===== config.mk =====
export PLATFORM = ihp-sg13g2
export DESIGN_NAME = loadable_counter_flat
export DESIGN_NICKNAME = d
export VERILOG_FILES = /design/src/rtl/loadable_counter_pkg.sv /design/src/rtl/loadable_counter_if.sv /design/src/rtl/loadable_counter_next.sv /design/src/rtl/loadable_counter.sv /design/src/flat_wrapper.sv
export SDC_FILE = /design/constraint.sdc
export NUM_CORES = 1
export LEC_CHECK = 0
export ABC_AREA = 1
export BUFFER_PORTS_ARGS = -buffer_cell sg13g2_buf_2
export CORE_AREA = 24 24 87 90
export CTS_CLUSTER_DIAMETER = 30
export CTS_CLUSTER_SIZE = 4
export DETAILED_ROUTE_END_ITERATION = 8
export DIE_AREA = 0 0 111 114
export PLACE_DENSITY = 0.38
export SLEW_MARGIN = 20
export SYNTH_ARGS = -nofsm -noshare
export SYNTH_HDL_FRONTEND = slang
export SYNTH_SLANG_ARGS = --single-unit

===== constraint.sdc =====
create_clock -name clk -period 2.5 [get_ports clk]
set_input_delay 0.25 -clock clk [delete_from_list [all_inputs] [get_ports clk]]
set_output_delay 0.25 -clock clk [all_outputs]
set_load 0.01 [all_outputs]

===== src/rtl/loadable_counter_pkg.sv =====
// Shared definitions for the loadable counter slice.
//
// Contents:
//   LC_DEFAULT_WIDTH  default counter width (8)
//   lc_all_ones()     all-ones value for a width of 1..32 bits, returned
//                     right-aligned in a 32-bit word
package loadable_counter_pkg;

  localparam int LC_DEFAULT_WIDTH = 8;

  // Evaluated at elaboration time to size terminal-count constants. The
  // 32-bit case is handled separately because 1 << 32 overflows the word.
  function automatic logic [31:0] lc_all_ones(input int unsigned width);
    if (width >= 32) begin
      return 32'hFFFF_FFFF;
    end
    return (32'd1 << width) - 32'd1;
  endfunction

endpackage : loadable_counter_pkg


===== src/rtl/loadable_counter_if.sv =====
// Bundle of the counter control inputs and count outputs.
//
// Signals:
//   ld           synchronous load strobe
//   en           synchronous count enable
//   input_value  value loaded when ld=1 (WIDTH bits)
//   counter      registered count (WIDTH bits)
//   tc           terminal count, combinational
//
// Modports:
//   master  drives ld/en/input_value, observes counter/tc
//   slave   the counter itself
interface loadable_counter_if
  import loadable_counter_pkg::*;
#(
  parameter int WIDTH = LC_DEFAULT_WIDTH
);

  logic             ld;
  logic             en;
  logic [WIDTH-1:0] input_value;
  logic [WIDTH-1:0] counter;
  logic             tc;

  modport master (
    output ld,
    output en,
    output input_value,
    input  counter,
    input  tc
  );

  modport slave (
    input  ld,
    input  en,
    input  input_value,
    output counter,
    output tc
  );

endinterface : loadable_counter_if


===== src/rtl/loadable_counter_next.sv =====
// Combinational next-state and terminal-count logic for loadable_counter.
//
// Priority: ld > en > hold. With LOADABLE_COUNTER_SAT_EN defined the count
// saturates at all-ones instead of wrapping to zero; load always wins.
//
// Ports:
//   counter       current registered count
//   ld            load strobe
//   en            count enable
//   input_value   value to load
//   counter_next  value for the next rising edge
//   tc            1 when counter is all-ones, en=1 and ld=0
module loadable_counter_next
  import loadable_counter_pkg::*;
#(
  parameter int WIDTH = LC_DEFAULT_WIDTH
) (
  input  logic [WIDTH-1:0] counter,
  input  logic             ld,
  input  logic             en,
  input  logic [WIDTH-1:0] input_value,
  output logic [WIDTH-1:0] counter_next,
  output logic             tc
);

  localparam logic [31:0]      ONES_WORD = lc_all_ones(WIDTH);
  localparam logic [WIDTH-1:0] MAX_COUNT = ONES_WORD[WIDTH-1:0];
  localparam logic [WIDTH-1:0] ONE       = WIDTH'(1);

  logic at_max;

  assign at_max = (counter == MAX_COUNT);

  always_comb begin
    // NOTE: default first so every path assigns counter_next; otherwise the
    // hold case would infer a latch instead of plain feedback.
    counter_next = counter;
    if (ld) begin
      counter_next = input_value;
    end else if (en) begin
`ifdef LOADABLE_COUNTER_SAT_EN
      if (!at_max) begin
        counter_next = counter + ONE;
      end
`else
      // Unsized-free add truncates to WIDTH, so all-ones wraps to zero.
      counter_next = counter + ONE;
`endif
    end
  end

  // Same condition in both modes: in wrap mode it flags the imminent wrap,
  // in saturate mode it stays high while pinned at all-ones.
  assign tc = at_max & en & ~ld;

endmodule : loadable_counter_next


===== src/rtl/loadable_counter.sv =====
// Synchronous up-counter with parallel load, count enable and asynchronous
// active-low reset.
//
// Configuration macro: LOADABLE_COUNTER_SAT_EN
//   defined   -> count saturates at all-ones
//   undefined -> count wraps modulo 2^WIDTH (default)
//
// Parameters:
//   WIDTH  counter width, 2..32 (default LC_DEFAULT_WIDTH = 8)
//
// Ports:
//   clk   rising-edge clock
//   rst   asynchronous reset, active low; clears counter immediately
//   bus   loadable_counter_if.slave (ld, en, input_value, counter, tc)
module loadable_counter
  import loadable_counter_pkg::*;
#(
  parameter int WIDTH = LC_DEFAULT_WIDTH
) (
  input  logic              clk,
  input  logic              rst,
  loadable_counter_if.slave bus
);

  logic [WIDTH-1:0] count_q;
  logic [WIDTH-1:0] count_d;

  loadable_counter_next #(
    .WIDTH (WIDTH)
  ) u_next (
    .counter      (count_q),
    .ld           (bus.ld),
    .en           (bus.en),
    .input_value  (bus.input_value),
    .counter_next (count_d),
    .tc           (bus.tc)
  );

  // Asynchronous clear wins over any load/enable presented in the same cycle,
  // so nothing pending survives a reset pulse.
  always_ff @(posedge clk or negedge rst) begin
    if (!rst) begin
      count_q <= '0;
    end else begin
      // NOTE: non-blocking assignment for registered state so every flop
      // samples values from before the edge, independent of block ordering.
      count_q <= count_d;
    end
  end

  assign bus.counter = count_q;

endmodule : loadable_counter


===== src/flat_wrapper.sv =====
// flat-port wrapper written by rule: the top's interface ports become plain ports
module loadable_counter_flat import loadable_counter_pkg::*;
#(
  parameter int WIDTH = LC_DEFAULT_WIDTH
)
  (clk, rst, bus_ld, bus_en, bus_input_value, bus_counter, bus_tc);
  loadable_counter_if #(.WIDTH(WIDTH)) bus_i ();
  input  logic clk;
  input  logic rst;
  input wire logic [$bits(bus_i.ld)-1:0] bus_ld;
  input wire logic [$bits(bus_i.en)-1:0] bus_en;
  input wire logic [$bits(bus_i.input_value)-1:0] bus_input_value;
  output wire logic [$bits(bus_i.counter)-1:0] bus_counter;
  output wire logic [$bits(bus_i.tc)-1:0] bus_tc;
  assign bus_i.ld = bus_ld;
  assign bus_i.en = bus_en;
  assign bus_i.input_value = bus_input_value;
  assign bus_counter = bus_i.counter;
  assign bus_tc = bus_i.tc;
  loadable_counter #(.WIDTH(WIDTH)) u_core (.clk(clk), .rst(rst), .bus(bus_i));
endmodule

# Yosys cells after proc, flatten, opt, wreduce, memory -nomap -nowiden
# Cells that the tools add are included.
# word_totals
regBits	8
latch_bits	0
mem_bits_rw	0
mem_bits_ro	0
inputBits	12
output_inout_bits	9
mem_count	0
# classes
addsub	1
n_mul	0
div_mod_pow	0
order_cmp	0
eq_ne	1
n_shift	0
mux	2
bitwise_logic	3
reduce_logical	1
# ops
cell	count
2-to-1 mux 8 bit	2
adder 8 x 1 -> 8 bit (second input constant)	1
equality test 8 bit (second input constant)	1
bitwise AND 1 bit	2
nonzero test 2 bit	1
inverter 1 bit	1

# Longest topological paths before layout
# Gate-level depths: netlist (run 1).
# depth
word_depth	3
mapped_depth	6

# Hierarchy
# From an unflattened synthesis (run 1), not the netlist that was laid out.
# hier_totals
hier_cells	56
area_unflattened_um2	789.3
# by_module_without_submodules
module	instances	cells_each	area_each_um2
loadable_counter_next	1	48	397.4
loadable_counter	1	8	391.9

# Worst setup path after synthesis (run 1)
# No wires, ideal clock.
# synth_path
path_type	register to output
startpoint	register u_core.count_q[0], in the netlist u_core.bus.counter[0]
endpoint	output port bus_tc
t_arrival_ns	0.799
required_time_ns	2.250
slack_ns	1.451
path_stages_with_launch	5
path_buffers	0
cell_sequence	dfrbpq_1 > nand3_1 > nor3_2 > nand3_1 > nor3_1
# synth_via
elab_chain_cells	3
# synth_lines
item	line_no	source
start, declared	loadable_counter.sv:25	logic [WIDTH-1:0] count_q;
start signal, assigned	loadable_counter.sv:47	count_q <= count_d;
equality test 8 bit	loadable_counter_next.sv:32	assign at_max = (counter == MAX_COUNT);
bitwise AND 1 bit (2 in a row)	loadable_counter_next.sv:54	assign tc = at_max & en & ~ld;
end, declared	flat_wrapper.sv:14	output wire logic [$bits(bus_i.tc)-1:0] bus_tc;
# No other way between the ends.

# Worst setup path in the final report (run 1)
# Same ends and word-level chain as after synthesis.

==> results of run 1 <==
-- cells in the final DEF (no fill, tap or decap) --
master,instances
nor3_2,1
xnor2_1,2
nand2_1,5
inv_1,8
a21oi_2,1
nor2_1,6
a21oi_1,2
dfrbpq_1,8
a22oi_1,6
nand4_1,1
nand2b_1,2
nor3_1,2
nand3_1,2
buf_1,1
buf_2,23
xor2_1,2
o21ai_1,7
-- worst max-delay path, cell delays in order (launching register included) --
cell      delay, ns
dfrbpq_1       0.22
nand3_1        0.19
nor3_2         0.18
nand3_1        0.13
nor3_1         0.11
buf_2          0.11
-- through the flow --
stage / instances / cell area (um^2) / util, % / power [mW]
2_1_floorplan: 56 / 825.6 / - / 0.2253
3_5_place_dp: 76 / 1005 / 26.43 / 0.2514
3_3_place_gp: 76 / 1005 / 26.43 / 0.2518
5_1_grt: 79 / 1032 / 27.15 / 0.3174
6_report: 79 / 1032 / 27.15 / 0.3011
4_1_cts: 79 / 1032 / 27.15 / 0.3048
-- cell type report --
| cell class | instances | area [um^2] |
|---|---|---|
| clock buffer | 3 | 27.22 |
| fill | 281 | 2771 |
| inverter | 8 | 43.55 |
| multi-input combinational | 39 | 381.0 |
| sequential | 8 | 391.9 |
| timing repair buffer | 21 | 188.7 |
-- power by group --
group          switching (mW)  internal (mW)  total [mW]
logic                  0.0265         0.0234      0.0499
clock network          0.0294         0.0238      0.0534
registers             0.00990          0.188       0.198
-- kinds of logic (layout without fill, tap and decap cells) --
group,count (synthesis),in the layout,share of synthesized area (%)
XOR/XNOR,4,4,7.035
buffers and inverters,9,32,6.375
AO/OA/AOI/OAI,16,16,19.54
flip-flops,8,8,47.49
AND/OR/NAND/NOR,19,19,19.57
-- how the worst max path moves through the flow --
| stage | start | cells after the start | endpoint |
|---|---|---|---|
| 3_3_place_gp | u_core.bus.counter[0] | 5 | bus_tc |
| 4_1_cts | u_core.bus.counter[0] | 5 | bus_tc |
| 3_5_place_dp | u_core.bus.counter[0] | 5 | bus_tc |
| 6_report | u_core.bus.counter[0] | 5 | bus_tc |
| 5_1_grt | u_core.bus.counter[0] | 5 | bus_tc |
| 2_1_floorplan | u_core.bus.counter[0] | 4 | bus_tc |
-- metal layers --
metal	share of wire [%]	global-route usage, %	vias up
Metal5	0	0	-
Metal4	1.9	0	0
Metal3	43	3.666	6
Metal2	55	6.132	191
Metal1	-	-	244
-- cell usage after synthesis --
master | count | area share (%)
inv_1 | 8 | 5.3
a21oi_1 | 2 | 2.2
nor3_2 | 1 | 2.0
nor2_1 | 6 | 5.3
a21oi_2 | 1 | 1.8
a22oi_1 | 6 | 7.9
xnor2_1 | 2 | 3.5
dfrbpq_1 | 8 | 47
nand2b_1 | 2 | 2.2
buf_2 | 1 | 1.1
nor3_1 | 2 | 2.2
o21ai_1 | 7 | 7.7
nand3_1 | 2 | 2.2
nand2_1 | 5 | 4.4
nand4_1 | 1 | 1.3
xor2_1 | 2 | 3.5
==> impl_metrics.ini, run 1 <==
[run_status]
outcome = finished clean

[worst_setup_path]
setup.worst_path.class = flop to output pin
rr_endpoint = u_core.bus.counter[7]
path_max_fanout = 5
reg2reg_from = u_core.bus.counter[0]
crit_arrival_ns = 1.10
reg2reg_setup_slack_ns = 1.48
required_ns = 2.25
endpoint_kind = output pin
worstRegToRegCells = 6
crit_path_start_kind = flop

[sta]
fin_hold_ws_ns = 0.2605
tns_ns = 0
min_period_over_period_pct = 53.94
setup_viol = 0
grt_setup_unrepaired = false
hold_viol = 0
maxSlewViolCount = 0
period_minus_slack_ns = 1.349
drv_fanout = 0
finalWorstSetupSlack_ns = 1.151
slew-limit-headroom_pct = 86.96
tightest_slew_ns = 0.3270
maxClockFrequency_ghz = 0.7415
clock-skew-final_ns = 0.001653

[final_layout]
nets = 93
largest_reg_flops = 8
syn_to_final_growth_pct = 25.05
diodes = 0
drive_gt1_share_pct = 31.65

[clock_network]
clkSinkCount = 8
cts_setup_buffers = 0
clock_latency_ns = 0.15
clk_pin_slew_ns = 0.05
cts_resized = 0
clockRootBuffer = buf_2
htreeDepth = 1
numCtsBuffers = 3
cts_hold_buf = 0
cts_tree = done
cts.path.max_buffers = 2

[routing]
drtIter0Drc = 20
via_per_inst = 5.582
wl_metal2_mm = 1.147
antenna_left = 0
dr_wl_metal3_um = 891
drc = 0
finalWirelength_mm = 2.079
metal4_length_um = 40
wl_per_cell_um = 26.32
vias = 441
dr.pass1.iters = 3

[floorplan]
dieArea_mm2 = 0.01265
initial_utilization_pct = 21.71
die_width_um = 111
core_mm2 = 0.003803
tap-cell-count = 0
ioPinCount = 21
row_count = 16
die_h_um = 114

[logic_synthesis]
synth.distinct_cells = 16
ys_warn_count = 1
synth-seq-cells = 8
syn_avg_cell_area_um2 = 14.74
synth.net_count = 68
synth_area_um2 = 825.6
yosysSeqAreaShare_pct = 47.49
syn_inst = 56

[placed_design]
dp_slack_ns = 1.328
io_buffers = 20
gp_congestion = 0.4967
dpl.hpwl_mm = 1.700

[global_route]
grt_pass1_wl_mm = 3.052
grt-ovfl-total = 0
grt_pass1_vias = 475
grt_max_degree = 9
grt_usage_pct = 2.366
antenna_found_initial = 0

[worst_hold_path]
min_from = bus_input_value[0]
min_to = u_core.bus.counter[0]
hold-path-cell-count = 3
hp-class = input pin to flop

[power]
power.density_mw_per_mm2 = 291.7
peakVddDrop_uv = 851.3
p_leak_nw = 173.8

[flow_run]
drv_cap = 0
Note: power is estimated with default switching activity, not from simulation.
==> inputs of run 2 (changes only) <==
==> constraint.sdc (replaced) <==
create_clock -name clk -period 1.4 [get_ports clk]
set_input_delay 0.14 -clock clk [delete_from_list [all_inputs] [get_ports clk]]
set_output_delay 0.14 -clock clk [all_outputs]
set_load 0.01 [all_outputs]
==> run 2 against run 1 <==
Net effect:
- via count shrank 1.6%
- sequential share of layout area is the same
- count of clock-buffer cells in the layout is the same
- total power grew 78%
- routed wire length shrank 0.72%
- global-route usage grew 0.099 points
- critical path depth is the same
- non-clock buffer count is the same
- sequential power grew 78%
==> impl_metrics.ini, run 2 (synthesized netlist as in run 1, its figures left out) <==
[power]
p_leak_nw = 174.2
peakVddDrop_uv = 1976
power.density_mw_per_mm2 = 519.0

[worst_setup_path]
worstRegToRegCells = 6
setup.worst_path.class = flop to output pin
reg2reg_from = u_core.bus.counter[0]
rr_endpoint = u_core.bus.counter[7]
path_max_fanout = 5
path_cells = nand3_1 > nor3_2 > nand3_1 > nor3_1 > buf_2
endpoint_kind = output pin
cpMostUsedCell = nand3_1
crit_slowest_cell = dfrbpq_1
slowest_delay_ns = 0.22
crit_arrival_ns = 1.09
required_ns = 1.26
reg2reg_setup_slack_ns = 0.39
crit_path_start_kind = flop

[global_route]
antenna_found_initial = 0
grt_pass1_vias = 459
grt_pass1_wl_mm = 3.168
grt_max_degree = 9
grt-ovfl-total = 0
grt_usage_pct = 2.465

[clock_network]
clockRootBuffer = buf_2
clkSinkCount = 8
htreeDepth = 1
cts_hold_buf = 0
cts_resized = 0
clock_latency_ns = 0.16
numCtsBuffers = 3
cts_setup_buffers = 0
cts_tree = done
cts.path.max_buffers = 2
clk_pin_slew_ns = 0.05

[routing]
vias = 434
wl_per_cell_um = 26.13
finalWirelength_mm = 2.064
drtIter0Drc = 10
drc = 0
dr.pass1.iters = 3
antenna_left = 0
via_per_inst = 5.494

[sta]
grt_setup_unrepaired = false
period_minus_slack_ns = 1.229
tightest_slew_ns = 0.3689
drv_fanout = 0
maxClockFrequency_ghz = 0.8137
setup_viol = 0
slew-limit-headroom_pct = 85.29
min_period_over_period_pct = 87.78
hold_viol = 0
maxSlewViolCount = 0
clock-skew-final_ns = 0.008004
tns_ns = 0

[floorplan]
dieArea_mm2 = 0.01265
core_mm2 = 0.003803
die_h_um = 114
initial_utilization_pct = 21.71
die_width_um = 111
row_count = 16
ioPinCount = 21
tap-cell-count = 0

[final_layout]
nets = 93
design_area_mm2 = 0.001032
largest_reg_flops = 8
syn_to_final_growth_pct = 25.05
drive_gt1_share_pct = 31.65
diodes = 0
multi_input_area_um2 = 381.0
mostFrequentLayoutCell = buf_2
regArea_um2 = 391.9
nFillCells = 278
final_cell_mix = buf_2, inv_1, dfrbpq_1, o21ai_1

[placed_design]
dpl.hpwl_mm = 1.686
gp_congestion = 0.4959
placed_area_mm2 = 0.001005
io_buffers = 20

[worst_hold_path]
min_to = u_core.bus.counter[0]
hold-path-cell-count = 3
min_from = bus_input_value[0]
hp-class = input pin to flop

[run_status]
outcome = finished clean

[flow_run]
drv_cap = 0
-- run 2: cell counts in the layout (fill, tap and decap cells not counted) --
Identical to the previous run, type by type.
-- run 2: worst max-delay path by stage --
stage | endpoint | cells past startpoint | slack (ns) | from
after floorplan | bus_tc | 4 | 0.46 | u_core.bus.counter[0]
after global routing | bus_tc | 5 | 0.02 | u_core.bus.counter[0]
after CTS | bus_tc | 5 | 0.13 | u_core.bus.counter[0]
final | bus_tc | 5 | 0.17 | u_core.bus.counter[0]
after global placement | bus_tc | 5 | 0.36 | u_core.bus.counter[0]
after detailed placement | bus_tc | 5 | 0.32 | u_core.bus.counter[0]
-- run 2: layout make-up --
type	instances	share of cell area, %
Sequential cell	8	37.96
Multi-Input combinational cell	39	36.91
Timing Repair Buffer	21	18.28
Inverter	8	4.218
Clock buffer	3	2.636
-- run 2: through the flow --
| stage | hold slack [ns] | utilization [%] | instances | total power [mW] | worst slack [ns] |
|---|---|---|---|---|---|
| CTS | 0.1475 | 27.15 | 79 | 0.5437 | 0.1322 |
| global placement | 0.3114 | 26.43 | 76 | 0.4499 | 0.3633 |
| global route | 0.1604 | 27.15 | 79 | 0.5703 | 0.01981 |
| finish | 0.1538 | 27.15 | 79 | 0.5358 | 0.1710 |
| detailed placement | 0.3147 | 26.43 | 76 | 0.4485 | 0.3230 |
| floorplan | 0.2370 | - | 56 | 0.4024 | 0.4614 |
-- run 2: power by group --
part	total (mW)	internal (mW)	switching, mW
clock	0.0935	0.0424	0.0509
sequential	0.353	0.336	0.0171
combinational	0.0896	0.0419	0.0477
-- run 2: routing by layer --
| metal | wire [um] | part of all wire [%] | GRT usage, % |
|---|---|---|---|
| Metal4 | 3 | 0.15 | 0 |
| Metal5 | 0 | 0 | 0 |
| Metal3 | 921 | 45 | 3.893 |
| Metal2 | 1140 | 55 | 6.286 |
-- run 2: worst max-delay path, delay by kind of cell, from the launching register on --
family	cells	cell delay, ns
buf+inv	1	0.11
flops	1	0.22
simple gates	4	0.60
==> inputs of run 3 (changes only) <==
--- a/config.mk
+++ b/config.mk
@@ -8,11 +8,11 @@
 export ABC_AREA = 1
 export BUFFER_PORTS_ARGS = -buffer_cell sg13g2_buf_2
 export CORE_AREA = 24 24 87 90
-export CTS_CLUSTER_DIAMETER = 30
 export CTS_CLUSTER_SIZE = 4
 export DETAILED_ROUTE_END_ITERATION = 8
 export DIE_AREA = 0 0 111 114
 export PLACE_DENSITY = 0.38
+export SETUP_SLACK_MARGIN = 0.4
 export SLEW_MARGIN = 20
 export SYNTH_ARGS = -nofsm -noshare
 export SYNTH_HDL_FRONTEND = slang
==> run 3 against run 2 <==
Net effect:
- design area increased by 8.4%
- core utilization increased by 2.3 points
- register-to-register slack got worse by 0.02 ns
- routed wire length increased by 7.5%
- count of clock-buffer cells in the layout unchanged
- first-iteration DRC count increased by 100%
- maximum frequency increased by 18%
- non-clock buffer count increased by 9
- critical path depth unchanged
- critical path type unchanged
- largest cell class unchanged
- highest routed layer unchanged
==> impl_metrics.ini, run 3 (synthesized netlist as in run 1, its figures left out) <==
[routing]
dr.pass1.iters = 4
drtIter0Drc = 20
antenna_left = 0
wl_per_cell_um = 25.20
via_per_inst = 5.250
metal4_length_um = 29
wl_metal2_mm = 1.229
vias = 462
dr_wl_metal3_um = 959
finalWirelength_mm = 2.218
drc = 0

[sta]
clock-skew-final_ns = 0.004529
tns_ns = 0
grt_setup_unrepaired = true
fin_hold_ws_ns = 0.1514
slew-limit-headroom_pct = 85.54
drv_fanout = 0
maxSlewViolCount = 0
min_period_over_period_pct = 74.29
period_minus_slack_ns = 1.040
maxClockFrequency_ghz = 0.9615
setup_viol = 0
finalWorstSetupSlack_ns = 0.3599
tightest_slew_ns = 0.3626
hold_viol = 0

[clock_network]
clkSinkCount = 8
cts_tree = done
cts.path.max_buffers = 2
clk_pin_slew_ns = 0.05
numCtsBuffers = 3
htreeDepth = 1
clock_latency_ns = 0.15
clockRootBuffer = buf_2

[placed_design]
dp_slack_ns = 0.3230
dpl.hpwl_mm = 1.686
io_buffers = 20
gp_congestion = 0.4959

[final_layout]
syn_to_final_growth_pct = 35.60
final_cell_mix = buf_2, buf_1, inv_1, o21ai_1
drive_gt1_share_pct = 36.36
largest_reg_flops = 8
diodes = 0
nFillCells = 274
utilization_pct = 29.44
nets = 102
mostFrequentLayoutCell = buf_2

[worst_setup_path]
crit_family = simple AND/OR/NAND/NOR gates
path_max_fanout = 2
path_cells = nand3_1 > nor3_2 > nand3_1 > nor3_2 > buf_2
crit_slowest_cell = dfrbpq_2
slowest_delay_ns = 0.19
crit_path_start_kind = flop
setup.worst_path.class = flop to output pin
endpoint_kind = output pin
crit_arrival_ns = 0.90
crit_buf_inv = 1
required_ns = 1.26

[floorplan]
ioPinCount = 21
dieArea_mm2 = 0.01265
tap-cell-count = 0
die_h_um = 114
core_mm2 = 0.003803
initial_utilization_pct = 21.71
row_count = 16
die_width_um = 111

[worst_hold_path]
hp-class = input pin to flop

[global_route]
grt_pass1_vias = 501
grt_pass1_wl_mm = 3.441
grt_max_degree = 9
grt_usage_pct = 2.638
grt-ovfl-total = 0
antenna_found_initial = 0

[power]
finalPower_uw = 548.5
peakVddDrop_uv = 2198
power.density_mw_per_mm2 = 490.0
p_leak_nw = 169.8

[run_status]
outcome = finished clean

[flow_run]
drv_cap = 0
[run 3: final timing paths]
check                                       from                    end  slack [ns]  depth (start not counted)
min reg2reg                u_core.bus.counter[4]  u_core.bus.counter[4]        0.36                          2
min                           bus_input_value[0]  u_core.bus.counter[0]        0.15                          3
min in group asynchronous                    rst  u_core.bus.counter[4]        0.25                          1
max reg2reg                u_core.bus.counter[0]  u_core.bus.counter[7]        0.37                          9
max                        u_core.bus.counter[0]                 bus_tc        0.36                          5
max in group asynchronous                    rst  u_core.bus.counter[3]        1.13                          1
[run 3: per-stage QoR]
stage          instance area (um^2)  cells
5_1_grt                        1119     88
4_1_cts                        1107     87
3_5_place_dp                   1005     76
3_3_place_gp                   1005     76
2_1_floorplan                 825.6     56
6_report                       1119     88
[run 3: worst register-to-register path: stages, from the launching register on]
cell	delay, ns
dfrbpq_2	0.19
nand3_1	0.12
nor3_2	0.11
nand3_1	0.13
buf_1	0.10
buf_1	0.06
buf_1	0.07
nand2_2	0.03
nand2_2	0.05
a21oi_2	0.06
[run 3: final cells by class]
type	count	area [um^2]	area share (%)
Timing Repair Buffer	30	255.8	22.85
Inverter	8	43.55	3.890
Clock buffer	3	27.22	2.431
Sequential cell	8	397.4	35.49
Multi-Input combinational cell	39	395.5	35.33
[run 3: timing repair]
item / 4_1_cts / 5_1_grt
setup buffers: 8 / 1
pin swaps: 3 / 3
hold buffers: 0 / 0
setup endpoints to repair: 3 / 3
resized for setup: 5 / 2
[run 3: per-layer routing]
| layer | part of all wire, % | GRT usage (%) |
|---|---|---|
| Metal2 | 55 | 6.788 |
| Metal4 | 1.3 | 0 |
| Metal3 | 43 | 4.120 |
| Metal5 | 0 | 0 |
[run 3: power by group]
| part | internal, mW | switching (mW) | total [mW] |
|---|---|---|---|
| Sequential | 0.338 | 0.0138 | 0.352 |
| Combinational | 0.0469 | 0.0551 | 0.102 |
| Clock | 0.0425 | 0.0516 | 0.0942 |
